### config.mk
export PLATFORM = ihp-sg13g2
export DESIGN_NAME = act_lut_interp_flat
export DESIGN_NICKNAME = d
export VERILOG_FILES = /design/src/rtl/act_lut_interp_pkg.sv /design/src/rtl/act_lut_interp_if.sv /design/src/rtl/act_interp_dp.sv /design/src/rtl/act_lut_interp.sv /design/src/flat_wrapper.sv
export SDC_FILE = /design/constraint.sdc
export NUM_CORES = 1
export LEC_CHECK = 0
export BUFFER_PORTS_ARGS = -buffer_cell sg13g2_buf_2
export CORE_MARGIN = 20
export CORE_UTILIZATION = 35
export CTS_BUF_LIST = sg13g2_buf_4 sg13g2_buf_8
export CTS_CLUSTER_SIZE = 4
export DETAILED_ROUTE_END_ITERATION = 16
export PLACE_DENSITY = 0.53
export SYNTH_ARGS = -nofsm -noshare
export SYNTH_HDL_FRONTEND = slang
export SYNTH_HIERARCHICAL = 1
export SYNTH_SLANG_ARGS = --single-unit
### constraint.sdc
create_clock -name clk -period 4 [get_ports clk]
set_input_delay 0.8 -clock clk [delete_from_list [all_inputs] [get_ports clk]]
set_output_delay 0.8 -clock clk [all_outputs]
set_load 0.1 [all_outputs]
### src/rtl/act_lut_interp_pkg.sv
// Shared constants for the activation LUT interpolator.
//   ADDR_W : LUT address width (table depth = 2**ADDR_W)
//   FRAC_W : fractional input bits used for interpolation
//   DATA_W : LUT entry / result width (unsigned)
//   PROD_W : width of the signed diff*frac product
package act_pkg;

  localparam int unsigned ADDR_W = 4;
  localparam int unsigned FRAC_W = 4;
  localparam int unsigned DATA_W = 8;
  localparam int unsigned PROD_W = DATA_W + FRAC_W + 2;

endpackage

### src/rtl/act_lut_interp_if.sv
// Sample/result stream bundle for act_lut_interp.
//   in_valid/in_ready/in_x    : sample stream into the block
//   out_valid/out_ready/out_y : interpolated result stream out of the block
// slave = the interpolator, master = the producer/consumer side.
interface act_lut_interp_if #(
  parameter int unsigned ADDR_W = act_pkg::ADDR_W,
  parameter int unsigned FRAC_W = act_pkg::FRAC_W,
  parameter int unsigned DATA_W = act_pkg::DATA_W
) ();

  logic                       in_valid;
  logic                       in_ready;
  logic [ADDR_W+FRAC_W-1:0]   in_x;
  logic                       out_valid;
  logic                       out_ready;
  logic [DATA_W-1:0]          out_y;

  modport slave (
    input  in_valid, in_x, out_ready,
    output in_ready, out_valid, out_y
  );

  modport master (
    output in_valid, in_x, out_ready,
    input  in_ready, out_valid, out_y
  );

endinterface

### src/rtl/act_interp_dp.sv
// Combinational interpolation datapath.
//   base_i : LUT[addr]
//   next_i : LUT[addr+1]
//   frac_i : fractional position between base and next
//   y_o    : base + floor((next-base)*frac / 2**FRAC_W), clamped to [0, 2**DATA_W-1]
module act_interp_dp #(
  parameter int unsigned DATA_W = act_pkg::DATA_W,
  parameter int unsigned FRAC_W = act_pkg::FRAC_W
) (
  input  logic [DATA_W-1:0] base_i,
  input  logic [DATA_W-1:0] next_i,
  input  logic [FRAC_W-1:0] frac_i,
  output logic [DATA_W-1:0] y_o
);

  localparam int unsigned PW = DATA_W + FRAC_W + 2;
  localparam logic signed [PW-1:0] YMAX = {{(PW-DATA_W){1'b0}}, {DATA_W{1'b1}}};

  logic signed [DATA_W:0] diff;
  logic signed [FRAC_W:0] frac_s;
  logic signed [PW-1:0]   diff_x;
  logic signed [PW-1:0]   frac_x;
  logic signed [PW-1:0]   prod;
  logic signed [PW-1:0]   step;
  logic signed [PW-1:0]   sum;

  always_comb begin
    diff   = $signed({1'b0, next_i}) - $signed({1'b0, base_i});
    frac_s = $signed({1'b0, frac_i});
    diff_x = {{(PW-DATA_W-1){diff[DATA_W]}}, diff};
    frac_x = {{(PW-FRAC_W-1){1'b0}}, frac_s};
    prod   = diff_x * frac_x;
    // Arithmetic shift floors toward -inf for descending segments.
    step   = prod >>> FRAC_W;
    sum    = $signed({{(PW-DATA_W){1'b0}}, base_i}) + step;
    if (sum[PW-1]) begin
      y_o = '0;
    end else if (sum > YMAX) begin
      y_o = '1;
    end else begin
      y_o = sum[DATA_W-1:0];
    end
  end

endmodule

### src/rtl/act_lut_interp.sv
// Activation LUT reader with linear interpolation, two-stage pipeline.
//   clk, rst_n : clock (rising edge), asynchronous active-low reset
//   bus        : sample/result streams (act_lut_interp_if.slave)
//   lut_addr   : registered address to the external LUT
//   lut_base   : LUT[lut_addr]
//   lut_next   : LUT[lut_addr+1] (LUT[last] at the top address)
// S0 registers address/fraction on accept; S1 samples the LUT pair and
// registers the interpolated result. Latency 2, 1 sample/cycle sustained.
module act_lut_interp #(
  parameter int unsigned ADDR_W = act_pkg::ADDR_W,
  parameter int unsigned FRAC_W = act_pkg::FRAC_W,
  parameter int unsigned DATA_W = act_pkg::DATA_W
) (
  input  logic               clk,
  input  logic               rst_n,
  act_lut_interp_if.slave    bus,
  output logic [ADDR_W-1:0]  lut_addr,
  input  logic [DATA_W-1:0]  lut_base,
  input  logic [DATA_W-1:0]  lut_next
);

  logic              s0_valid_q, s0_valid_d;
  logic [ADDR_W-1:0] lut_addr_q, lut_addr_d;
  logic [FRAC_W-1:0] frac_q, frac_d;
  logic              out_valid_q, out_valid_d;
  logic [DATA_W-1:0] out_y_q, out_y_d;

  logic              advance;
  logic              accept;
  logic [DATA_W-1:0] y_interp;

  act_interp_dp #(
    .DATA_W (DATA_W),
    .FRAC_W (FRAC_W)
  ) u_dp (
    .base_i (lut_base),
    .next_i (lut_next),
    .frac_i (frac_q),
    .y_o    (y_interp)
  );

  always_comb begin
    advance      = !out_valid_q || bus.out_ready;
    bus.in_ready = !s0_valid_q || advance;
    accept       = bus.in_valid && bus.in_ready;

    s0_valid_d  = s0_valid_q;
    lut_addr_d  = lut_addr_q;
    frac_d      = frac_q;
    out_valid_d = out_valid_q;
    out_y_d     = out_y_q;

    if (advance) begin
      out_valid_d = s0_valid_q;
      if (s0_valid_q) begin
        out_y_d = y_interp;
      end
    end

    // S0 empties when its sample moves to S1, unless refilled this cycle.
    if (accept) begin
      s0_valid_d = 1'b1;
      lut_addr_d = bus.in_x[ADDR_W+FRAC_W-1 -: ADDR_W];
      frac_d     = bus.in_x[FRAC_W-1:0];
    end else if (advance) begin
      s0_valid_d = 1'b0;
    end
  end

  always_ff @(posedge clk or negedge rst_n) begin
    if (!rst_n) begin
      s0_valid_q  <= 1'b0;
      lut_addr_q  <= '0;
      frac_q      <= '0;
      out_valid_q <= 1'b0;
      out_y_q     <= '0;
    end else begin
      s0_valid_q  <= s0_valid_d;
      lut_addr_q  <= lut_addr_d;
      frac_q      <= frac_d;
      out_valid_q <= out_valid_d;
      out_y_q     <= out_y_d;
    end
  end

  assign lut_addr      = lut_addr_q;
  assign bus.out_valid = out_valid_q;
  assign bus.out_y     = out_y_q;

endmodule

### src/flat_wrapper.sv
// flat-port wrapper written by rule: the top's interface ports become plain ports
module act_lut_interp_flat 
#(
  parameter int unsigned ADDR_W = act_pkg::ADDR_W,
  parameter int unsigned FRAC_W = act_pkg::FRAC_W,
  parameter int unsigned DATA_W = act_pkg::DATA_W
)
  (clk, rst_n, lut_addr, lut_base, lut_next, bus_in_valid, bus_in_x, bus_out_ready, bus_in_ready, bus_out_valid, bus_out_y);
  act_lut_interp_if #(.ADDR_W(ADDR_W), .FRAC_W(FRAC_W), .DATA_W(DATA_W)) bus_i ();
  input  logic clk;
  input  logic rst_n;
  output logic [ADDR_W-1:0] lut_addr;
  input  logic [DATA_W-1:0] lut_base;
  input  logic [DATA_W-1:0] lut_next;
  input wire logic [$bits(bus_i.in_valid)-1:0] bus_in_valid;
  input wire logic [$bits(bus_i.in_x)-1:0] bus_in_x;
  input wire logic [$bits(bus_i.out_ready)-1:0] bus_out_ready;
  output wire logic [$bits(bus_i.in_ready)-1:0] bus_in_ready;
  output wire logic [$bits(bus_i.out_valid)-1:0] bus_out_valid;
  output wire logic [$bits(bus_i.out_y)-1:0] bus_out_y;
  assign bus_i.in_valid = bus_in_valid;
  assign bus_i.in_x = bus_in_x;
  assign bus_i.out_ready = bus_out_ready;
  assign bus_in_ready = bus_i.in_ready;
  assign bus_out_valid = bus_i.out_valid;
  assign bus_out_y = bus_i.out_y;
  act_lut_interp #(.ADDR_W(ADDR_W), .FRAC_W(FRAC_W), .DATA_W(DATA_W)) u_core (.clk(clk), .rst_n(rst_n), .bus(bus_i), .lut_addr(lut_addr), .lut_base(lut_base), .lut_next(lut_next));
endmodule
# After elaboration in Yosys (flattened, before gate mapping)
# Cells that the tools add are included.
[op_classes] addsub=2 mul=1 magnitude_cmp=1 n_mux=4 n_reduce_logical=7
[ops] operator="8-bit 2-to-1 mux" count=2
[ops] operator="9-bit by 5-bit multiplier with 14-bit output" count=1
[ops] operator="9-bit by 10-bit adder with 11-bit output" count=1
[ops] operator="11-bit by 9-bit greater-than comparator with 1-bit output, second input constant" count=1
[ops] operator="8-bit by 8-bit subtractor with 9-bit output" count=1
[ops] operator="1-bit logical NOT" count=2
[ops] operator="1-bit logical OR" count=2
[ops] operator="1-bit 2-to-1 mux" count=2
[ops] operator="2-bit AND reduction" count=1
[ops] operator="2-bit nonzero test" count=1
[ops] operator="1-bit logical AND" count=1
[word_totals] register_bits=18 out_inout_bits=14 elab_cells=20

# Logic depth before layout (Yosys ltp)
# Gate-level depths: netlist (run 1).
[logic_depth] depth_word=6 ltp_mapped=22 mapped_depth_nobuf=18

# By module
# The synthesis (run 1) kept the hierarchy.
[by_module_without_submodules] module="act_interp_dp" instances=1 cells_per_inst=505 area_per_inst_um2=5544.3 seq_area_each_um2=0.0
[by_module_without_submodules] module="act_lut_interp" instances=1 cells_per_inst=40 area_per_inst_um2=1233.8 seq_area_each_um2=881.8

# Worst setup path before layout (run 1)
# Ideal clock, no wire load.
[synth_path] path_kind="input-to-reg" startpoint="input lut_base[2]" endpoint="register u_core.out_y_q[7], in the netlist u_core/bus.out_y[7]" setup_ps=126 arrival_ps=3475 path_slack_ps=399 stages=21 n_path_buf=3 cell_sequence="buf_16 > nor2b_2 > buf_8 > a21oi_1 > a221oi_1 > buf_4 > o21ai_1 > a221oi_1 > xor2_1 > xnor2_1 > nand2b_2 > a221oi_1 > o21ai_1 > a22oi_1 > xnor2_1 > a21oi_1 > or4_1 > nor3_2 > o21ai_1 > xnor2_1 > mux2_1"
[synth_via] elab_chain_cells=6
[synth_lines] element="from (decl)" line_no="flat_wrapper.sv:13" source="input logic [DATA_W-1:0] lut_base;"
[synth_lines] element="8-bit by 8-bit subtractor with 9-bit output" line_no="act_interp_dp.sv:28" source="diff = $signed({1'b0, next_i}) - $signed({1'b0, base_i});"
[synth_lines] element="9-bit by 5-bit multiplier with 14-bit output" line_no="act_interp_dp.sv:32" source="prod = diff_x * frac_x;"
[synth_lines] element="9-bit by 10-bit adder with 11-bit output (*)" line_no="act_interp_dp.sv:35" source="sum = $signed({{(PW-DATA_W){1'b0}}, base_i}) + step;"
[synth_lines] element="11-bit by 9-bit greater-than comparator with 1-bit output" line_no="act_interp_dp.sv:38" source="end else if (sum > YMAX) begin"
[synth_lines] element="8-bit 2-to-1 mux" line_no="act_interp_dp.sv:38"
[synth_lines] element="8-bit 2-to-1 mux (*)" line_no="act_interp_dp.sv:36" source="if (sum[PW-1]) begin"
[synth_lines] element="named net u_core.y_interp[7]" line_no="act_lut_interp.sv:30" source="logic [DATA_W-1:0] y_interp;"
[synth_lines] element="to (signal assigned)" line_no="act_lut_interp.sv:82" source="out_y_q <= out_y_d;"
[synth_lines] element="to (decl)" line_no="act_lut_interp.sv:26" source="logic [DATA_W-1:0] out_y_q, out_y_d;"
# The timed path passes the listed nets; every way through them passes the cells marked *.
# A chain may end at the register's enable or synchronous reset.

# Worst setup path in the final report (run 1)
[layout_path] startpoint="input lut_base[1]" endpoint="register u_core.out_y_q[7], in the netlist u_core/bus.out_y[7]"
# The elaborated chain is that of the path after synthesis.

==> impl_metrics.json, run 1 <==
{
  "ant_nets": 0,
  "portBuffers": 41,
  "syn_avg_cell_area_um2": 12.4,
  "slew_headroom": 0.876,
  "crit_fanout": 7,
  "root_buffer": "buf_8",
  "dpl_worst_slack_ns": 0.0548,
  "synth_comb_area_leader": "simple AND/OR/NAND/NOR gates",
  "path_clk_slew_ns": 0.02,
  "io_pins": 42,
  "drcViolationCount": 0,
  "yosys-top-cells-area": "dfrbpq_1 13%, xnor2_1 9.0%, o21ai_1 8.4%",
  "p_leak_nw": 760,
  "initial_core_util": 0.359,
  "layout-drive-gt1-share": 0.146,
  "nets": 650,
  "criticalPathCategory": "in -> reg",
  "htreeDepth": 2,
  "design_area_um2": 7090,
  "period_minus_slack_ns": 3.79,
  "synth_area_leader_cell": "dfrbpq_1",
  "reg2reg_from": "u_core/frac_q[2]",
  "powerDensity_nw_per_um2": 220,
  "insertion_delay_ns": 0.14,
  "min_period_over_period": 0.947,
  "syn_area_um2": 6780,
  "holdWs_ns": 0.312,
  "grt_pass1_vias": 3934,
  "yosysMostFrequentCell": "o21ai_1",
  "ys_seq_area_frac": 0.130,
  "post_drt_wl_per_cell_um": 23.7,
  "gp_congestion": 0.473,
  "hold_class": "reg -> reg",
  "placed_area_um2": 6840,
  "setup_viol": 0,
  "yosys.area.top_type_share": 0.130,
  "r2r_slack_ns": 0.67,
  "grt_pass1_wl_mm": 23.5,
  "peakVddDrop_mv": 4.37,
  "ys_ff_latch": 18,
  "diodes": 0,
  "numCtsBuffers": 5,
  "synth.net_count": 573,
  "grt-ovfl-total": 0,
  "grt_max_degree": 9,
  "antenna_found_initial": 0,
  "final.fill_count": 1288,
  "synth-compound-area-share": 0.223,
  "drt_pre_antenna_iters": 4,
  "start_kind": "input port",
  "groute.usage.overall": 0.0616,
  "num_rows": 36,
  "die_height_um": 179,
  "cts_buffer_depth": 2,
  "drv_slew": 0,
  "yosysWarnings": 5,
  "synthesis.instances": 545,
  "final_util": 0.375,
  "status": "finished clean",
  "routed_wl_mm": 14.7,
  "worstPathRequired_ns": 4.02,
  "nWellTaps": 0,
  "viasPerCell": 6.60,
  "hpwl_mm": 12.7,
  "worst_pin_slew_ns": 0.312,
  "cp_data_arrival_time_ns": 3.81,
  "r2r-end": "u_core/bus.out_y[7]",
  "holdPathEnd": "u_core/bus.out_y[7]",
  "netlist_top_cells_count": "63 x o21ai_1, 45 x a21oi_1, 44 x nand2_1",
  "core_region_area_um2": 18900,
  "route.vias.total": 4105,
  "fmax_mhz": 264,
  "finClkSkew_ns": 0.00123,
  "synth_simple_gate_area_frac": 0.351,
  "ff2ff_path_depth": 21,
  "drv_fanout": 0,
  "yosysUniqueCellTypes": 44,
  "yosys_most_used_dff": "dfrbpq_1",
  "die_width_um": 179,
  "synth.area.mux_share": 0.0672,
  "cap_violations": 0,
  "clock_sinks": 18,
  "dieArea_um2": 32100,
  "worstHoldStart": "u_core/bus.out_y[7]",
  "area_growth_pct": 4.55,
  "hold_violations": 0,
  "cts_tree": "done",
  "synth-xor-area-share": 0.116,
  "hold_depth": 1,
  "final.setup.worst_slack_ns": 0.212,
  "drt-initial-drc-count": 180,
  "critPathCaptureType": "register"
}
## how the worst max path moves through the flow
stage	from	depth (start not counted)	end
detailed placement	lut_base[1]	21	u_core/bus.out_y[7]
finish	lut_base[1]	23	u_core/bus.out_y[7]
floorplan	lut_base[2]	21	u_core/bus.out_y[7]
global placement	lut_base[0]	20	u_core/bus.out_y[7]
global route	lut_base[1]	22	u_core/bus.out_y[7]
CTS	lut_base[1]	21	u_core/bus.out_y[7]
## area by class of cell
class                           instances  area, µm²  area share
Timing Repair Buffer                  107        865       0.122
Sequential cell                        18        882       0.124
Multi-Input combinational cell        476       5130       0.724
Inverter                               14       78.0      0.0110
Clock buffer                            5        118      0.0166
Clock inverter                          2       10.9     0.00154
## layout by cell type (no fill, tap or decap), drive strengths merged, types with 18 or more instances in the layout
cell type	n
xnor2	42
nand3	24
o21ai	63
a21oi	48
buf	112
nand2b	19
nand2	48
nor3	25
and2	19
nor2	39
mux2	25
dfrbpq	18
a221oi	18
## routing by layer
metal | wire length [µm] | share of wire | track usage
Metal4 | 278 | 0.019 | 0
Metal2 | 7520 | 0.51 | 0.147
Metal5 | 0 | 0 | 0
Metal3 | 6940 | 0.47 | 0.103
## critical path: stages
cell	delay (ns)
buf_2	0.12
buf_1	0.13
nor2b_2	0.16
o21ai_1	0.12
xnor2_1	0.14
o21ai_1	0.22
xnor2_1	0.15
buf_2	0.12
xnor2_1	0.12
a221oi_1	0.07
buf_2	0.12
or3_1	0.18
a221oi_1	0.18
o21ai_1	0.10
a22oi_1	0.15
xnor2_1	0.18
buf_1	0.11
nor2_1	0.03
or4_1	0.25
nor3_2	0.08
o21ai_1	0.08
xnor2_1	0.10
mux2_1	0.11
## through the flow
stage | std cells | setup TNS, ns | power, mW
CTS | 607 | 0 | 1.54
global route | 622 | -0.00394 | 1.68
detailed placement | 600 | 0 | 1.39
global placement | 600 | 0 | 1.38
floorplan | 545 | 0 | 1.23
finish | 622 | 0 | 1.56
## report_power, final
group / internal [mW] / switching, mW
Clock: 0.0933 / 0.0461
Sequential: 0.320 / 0.0193
Combinational: 0.434 / 0.648
## logic make-up after synthesis
logic type      count (synthesis)
buf+inv                        51
mux                            25
xor+xnor                       54
compound gates                149
flops                          18
simple gates                  248
## state kept, by name (all words and copies together), names as in the netlist
name	count
u_core/s0_valid_q	1
u_core/lut_addr	4
u_core/bus.out_valid	1
u_core/bus.out_y	8
u_core/frac_q	4
## timing repair
action                     CTS  global route
resized for setup            0             3
setup endpoints to repair    0             2
setup buffers                0            15
hold buffers                 0             0
No activity file was read; power rests on OpenSTA's default activity.
==> run 2, diff against run 1 <==
--- a/config.mk
+++ b/config.mk
@@ -5,13 +5,16 @@
 export SDC_FILE = /design/constraint.sdc
 export NUM_CORES = 1
 export LEC_CHECK = 0
+export ABC_CLOCK_PERIOD_IN_PS = 4000
 export BUFFER_PORTS_ARGS = -buffer_cell sg13g2_buf_2
+export CELL_PAD_IN_SITES_DETAIL_PLACEMENT = 1
+export CELL_PAD_IN_SITES_GLOBAL_PLACEMENT = 1
 export CORE_MARGIN = 20
 export CORE_UTILIZATION = 35
 export CTS_BUF_LIST = sg13g2_buf_4 sg13g2_buf_8
 export CTS_CLUSTER_SIZE = 4
 export DETAILED_ROUTE_END_ITERATION = 16
-export PLACE_DENSITY = 0.53
+export PLACE_DENSITY = 0.65
 export SYNTH_ARGS = -nofsm -noshare
 export SYNTH_HDL_FRONTEND = slang
 export SYNTH_HIERARCHICAL = 1
==> run 2 against run 1 <==
Effect of this change: sequential share of layout area is 0.34 points lower; via count up 2.1%; clock power about the same; die area is the same; largest cell class unchanged; clock skew about the same.
==> impl_metrics.json, run 2 (synthesis results as in run 1) <==
{
  "status": "finished clean",
  "crit_buf_inv": 5,
  "final.setup.worst_slack_ns": 0.192,
  "drv_fanout": 0,
  "die_height_um": 179,
  "io_pins": 42,
  "path_clk_slew_ns": 0.02,
  "viasPerCell": 6.47,
  "layout-drive-gt1-share": 0.140,
  "finClkSkew_ns": 0.000850,
  "antenna_found_initial": 0,
  "dpl_worst_slack_ns": 0.00497,
  "cts_tree": "done",
  "cp_top_family": "simple AND/OR/NAND/NOR gates",
  "gp_congestion": 0.485,
  "hold_buffers": 0,
  "cp_data_arrival_time_ns": 3.83,
  "nWellTaps": 0,
  "largest_reg_flops": 8,
  "crit_slowest_cell": "or4_1",
  "placed_area_um2": 6840,
  "routed_wl_mm": 16.4,
  "die_width_um": 179,
  "drv_slew": 0,
  "worstPathRequired_ns": 4.02,
  "r2r_slack_ns": 0.59,
  "p_leak_nw": 683,
  "path_cells": "buf_2 > xnor2_1 > buf_1 > buf_1 > mux2_1 > and3_1 > or3_2 > and3_1 > nor4_2 > a221oi_1 > or3_1 > a221oi_1 > buf_1 > buf_1 > nor3_1 > or3_2 > nand2_2 > a221oi_1 > or4_1 > nor3_2 > o21ai_1 > xnor2_1 > mux2_1",
  "critPathCaptureType": "register",
  "htreeDepth": 2,
  "area_growth_pct": 7.49,
  "crit_path_frequent_cell": "buf_1",
  "start_kind": "input port",
  "cts_buffer_depth": 2,
  "drt_pre_antenna_iters": 4,
  "hpwl_mm": 13.7,
  "worst_pin_slew_ns": 0.300,
  "initial_core_util": 0.359,
  "fin_cells": 648,
  "slew_headroom": 0.880,
  "insertion_delay_ns": 0.14,
  "final_common_cell": "buf_1",
  "portBuffers": 41,
  "nets": 676,
  "max_stage_delay_ns": 0.25,
  "hold_class": "reg -> reg",
  "num_rows": 36,
  "period_minus_slack_ns": 3.81,
  "final_cell_mix": "85 x buf_1, 63 x o21ai_1, 47 x buf_2",
  "peakVddDrop_mv": 4.74,
  "grt_max_degree": 9,
  "grt_pass1_wl_mm": 25.7,
  "grt-ovfl-total": 0,
  "dpl.cell_count": 601,
  "crit_fanout": 8,
  "powerDensity_nw_per_um2": 218,
  "ant_nets": 0,
  "design_area_um2": 7290,
  "groute.usage.overall": 0.0670,
  "drcViolationCount": 0,
  "diodes": 0,
  "post_drt_wl_per_cell_um": 25.4,
  "clock_sinks": 18,
  "setup_viol": 0,
  "core_region_area_um2": 18900,
  "criticalPathCategory": "in -> reg",
  "cap_violations": 0,
  "route.vias.total": 4193,
  "holdWs_ns": 0.310,
  "fmax_mhz": 263,
  "hold_violations": 0,
  "numCtsBuffers": 5,
  "min_period_over_period": 0.952,
  "dieArea_um2": 32100,
  "grt_pass1_vias": 4180,
  "root_buffer": "buf_8",
  "drt-initial-drc-count": 236
}
## run 2: cell types whose count changed in the layout (fill, tap and decap cells not counted)
cell    change
buf_4       +1
buf_1      +27
nor3_2      +1
buf_2       -2
nor3_1      -1
## run 2: cell type report
class	instances	area, µm²
Clock inverter	2	10.9
Timing Repair Buffer	133	1060
Multi-Input combinational cell	476	5140
Fill cell	1506	11600
Sequential cell	18	882
Inverter	14	78.0
Clock buffer	5	118
## run 2: what timing repair did
| action | 4_1_cts | 5_1_grt |
|---|---|---|
| resized for setup | 0 | 1 |
| setup endpoints to repair | 0 | 2 |
| setup buffers | 0 | 40 |
## run 2: worst paths after layout
kind / startpoint / endpoint / cells after the start
worst min register to register: u_core/s0_valid_q / u_core/bus.out_valid / 1
worst max-delay path: lut_base[1] / u_core/bus.out_y[7] / 23
max in group asynchronous: rst_n / u_core/frac_q[1] / 2
worst max register to register: u_core/frac_q[3] / u_core/bus.out_y[7] / 22
worst min-delay path: u_core/s0_valid_q / u_core/bus.out_valid / 1
min in group asynchronous: rst_n / u_core/s0_valid_q / 1
## run 2: metal layers
metal	wire, µm	GRT usage	up-vias
Metal5	66	0	-
Metal2	8690	0.165	1961
Metal3	7350	0.109	66
Metal1	-	-	2164
Metal4	323	0	2
## run 2: worst reg2reg max path, delay by kind of cell, from the launching register on
family,cells,stage delay [ns]
flip-flops,1,0.23
buffers and inverters,5,0.71
AND/OR/NAND/NOR,7,0.94
AO/OA/AOI/OAI,7,0.98
XOR/XNOR,2,0.33
multiplexers,1,0.11
## run 2: metrics by stage
stage / utilization / TNS, ns / power [mW]
floorplan: - / 0 / 1.23
global placement: 0.363 / 0 / 1.38
detailed placement: 0.363 / 0 / 1.40
CTS: 0.369 / 0 / 1.55
global route: 0.386 / -0.127 / 1.71
finish: 0.386 / 0 / 1.59
## run 2: report_power, final
group	total, mW	internal [mW]	switching [mW]
logic	1.11	0.447	0.666
registers	0.340	0.320	0.0199
clock network	0.138	0.0933	0.0445
==> run 3, diff against run 2 <==
--- a/config.mk
+++ b/config.mk
@@ -10,11 +10,11 @@
 export CELL_PAD_IN_SITES_DETAIL_PLACEMENT = 1
 export CELL_PAD_IN_SITES_GLOBAL_PLACEMENT = 1
 export CORE_MARGIN = 20
-export CORE_UTILIZATION = 35
+export CORE_UTILIZATION = 26
 export CTS_BUF_LIST = sg13g2_buf_4 sg13g2_buf_8
 export CTS_CLUSTER_SIZE = 4
 export DETAILED_ROUTE_END_ITERATION = 16
-export PLACE_DENSITY = 0.65
+export PLACE_DENSITY = 0.52
 export SYNTH_ARGS = -nofsm -noshare
 export SYNTH_HDL_FRONTEND = slang
 export SYNTH_HIERARCHICAL = 1
==> run 3 against run 2 <==
Effect of this change: routed wire length increased by 5.0%; non-clock buffer count decreased by 11; total power decreased by 0.46%; final cell count decreased by 1.7%; final area decreased by 1.1%; utilization decreased by 10 points; flip-flop and latch count unchanged; combinational power about the same; first-iteration DRC count decreased by 41%; global-route usage decreased by 1.1 points; register-to-register slack improved by 0.35 ns; via count decreased by 3.6%.
==> impl_metrics.json, run 3 (synthesis results as in run 1) <==
{
  "core_region_area_um2": 25600,
  "holdWs_ns": 0.305,
  "holdPathEnd": "u_core/bus.out_valid",
  "diodes": 0,
  "reg2reg_from": "u_core/frac_q[2]",
  "num_rows": 42,
  "die_width_um": 201,
  "design_area_um2": 7210,
  "wl_metal2_mm": 8.92,
  "gp_congestion": 0.477,
  "final_common_cell": "buf_1",
  "dr_wl_metal4_um": 136,
  "slew_headroom": 0.886,
  "dieArea_um2": 40600,
  "placed_area_um2": 6890,
  "hold_violations": 0,
  "insertion_delay_ns": 0.14,
  "dpl_worst_slack_ns": -0.0752,
  "grt_max_degree": 9,
  "crit_fanout": 8,
  "finClkSkew_ns": 0.000741,
  "cp_data_arrival_time_ns": 3.79,
  "criticalPathCategory": "in -> reg",
  "period_minus_slack_ns": 3.77,
  "viasPerCell": 6.35,
  "worstHoldStart": "u_core/s0_valid_q",
  "hold_class": "reg -> reg",
  "drv_fanout": 0,
  "portBuffers": 41,
  "drt-initial-drc-count": 140,
  "root_buffer": "buf_8",
  "die_height_um": 201,
  "area_growth_pct": 6.34,
  "top_layer": "Metal4",
  "post_drt_wl_per_cell_um": 27.1,
  "layout-drive-gt1-share": 0.148,
  "setup_viol": 0,
  "dpl.cell_count": 607,
  "hold_buffers": 0,
  "final_cell_mix": "72 x buf_1, 63 x o21ai_1, 50 x buf_2",
  "min_period_over_period": 0.942,
  "clock_sinks": 18,
  "cts_buffer_depth": 2,
  "route.vias.total": 4042,
  "powerDensity_nw_per_um2": 220,
  "nWellTaps": 0,
  "hold_depth": 1,
  "status": "finished clean",
  "groute.usage.overall": 0.0562,
  "initial_core_util": 0.265,
  "peakVddDrop_mv": 4.15,
  "htreeDepth": 2,
  "cts_tree": "done",
  "drv_slew": 0,
  "fmax_mhz": 265,
  "grt_pass1_vias": 4325,
  "critPathCaptureType": "register",
  "routed_wl_mm": 17.3,
  "cap_violations": 0,
  "grt-ovfl-total": 0,
  "r2r_slack_ns": 0.94,
  "worstPathRequired_ns": 4.02,
  "drt_pre_antenna_iters": 4,
  "metal3_wirelength_mm": 8.20,
  "start_kind": "input port",
  "path_clk_slew_ns": 0.02,
  "final.setup.worst_slack_ns": 0.232,
  "r2r-end": "u_core/bus.out_y[7]",
  "fin_cells": 637,
  "numCtsBuffers": 5,
  "antenna_found_initial": 0,
  "largest_reg_flops": 8,
  "worst_pin_slew_ns": 0.286,
  "nets": 665,
  "io_pins": 42,
  "ff2ff_path_depth": 19,
  "p_leak_nw": 1110,
  "hpwl_mm": 14.9,
  "ant_nets": 0,
  "drcViolationCount": 0,
  "grt_pass1_wl_mm": 27.1
}
-- run 3: cell type report --
class	instances	area, µm²
Fill cell	2015	18400
Inverter	14	78.0
Timing Repair Buffer	122	976
Clock inverter	2	10.9
Multi-Input combinational cell	476	5140
Clock buffer	5	118
Sequential cell	18	882
-- run 3: metal layers --
metal | track usage | up-vias
Metal1 | - | 2148
Metal2 | 0.131 | 1871
Metal3 | 0.0970 | 23
Metal4 | 0 | 0
Metal5 | 0 | -
-- run 3: metrics by stage --
| step | util | TNS [ns] | total power, mW |
|---|---|---|---|
| 5_1_grt | 0.282 | -0.0220 | 1.71 |
| 3_5_place_dp | 0.269 | -0.103 | 1.42 |
| 4_1_cts | 0.274 | 0 | 1.56 |
| 2_1_floorplan | - | 0 | 1.23 |
| 3_3_place_gp | 0.269 | 0 | 1.40 |
| 6_report | 0.282 | 0 | 1.58 |
-- run 3: repair_timing --
action                                  4_1_cts  5_1_grt
endpoints found under the setup margin        0        2
gates resized for setup                       0        3
setup buffers                                 0       23
-- run 3: worst max-delay path by stage --
stage | from | end
floorplan | lut_base[2] | u_core/bus.out_y[7]
global placement | lut_next[1] | u_core/bus.out_y[7]
detailed placement | lut_next[1] | u_core/bus.out_y[7]
CTS | lut_next[1] | u_core/bus.out_y[7]
global route | lut_base[0] | u_core/bus.out_y[7]
finish | lut_base[1] | u_core/bus.out_y[7]
-- run 3: worst max-delay path, cell delays in order --
cell and delay [ns]:
buf_2 0.11, nand2b_1 0.11, a221oi_1 0.22, buf_2 0.18, or3_2 0.14, nand2_2 0.07
a221oi_1 0.18, xor2_1 0.20, xnor2_1 0.14, buf_1 0.15, xnor2_1 0.12, xnor2_1 0.18
buf_1 0.13, a21oi_1 0.07, a22oi_1 0.11, a21o_2 0.15, a221oi_1 0.08, or4_1 0.26
nor3_2 0.09, o21ai_1 0.08, xnor2_1 0.11, mux2_1 0.12
-- run 3: report_power, final --
part	internal [mW]	total, mW	switching (mW)
clock network	0.0933	0.140	0.0455
logic	0.439	1.10	0.665
registers	0.320	0.341	0.0204
total	0.852	1.58	0.731
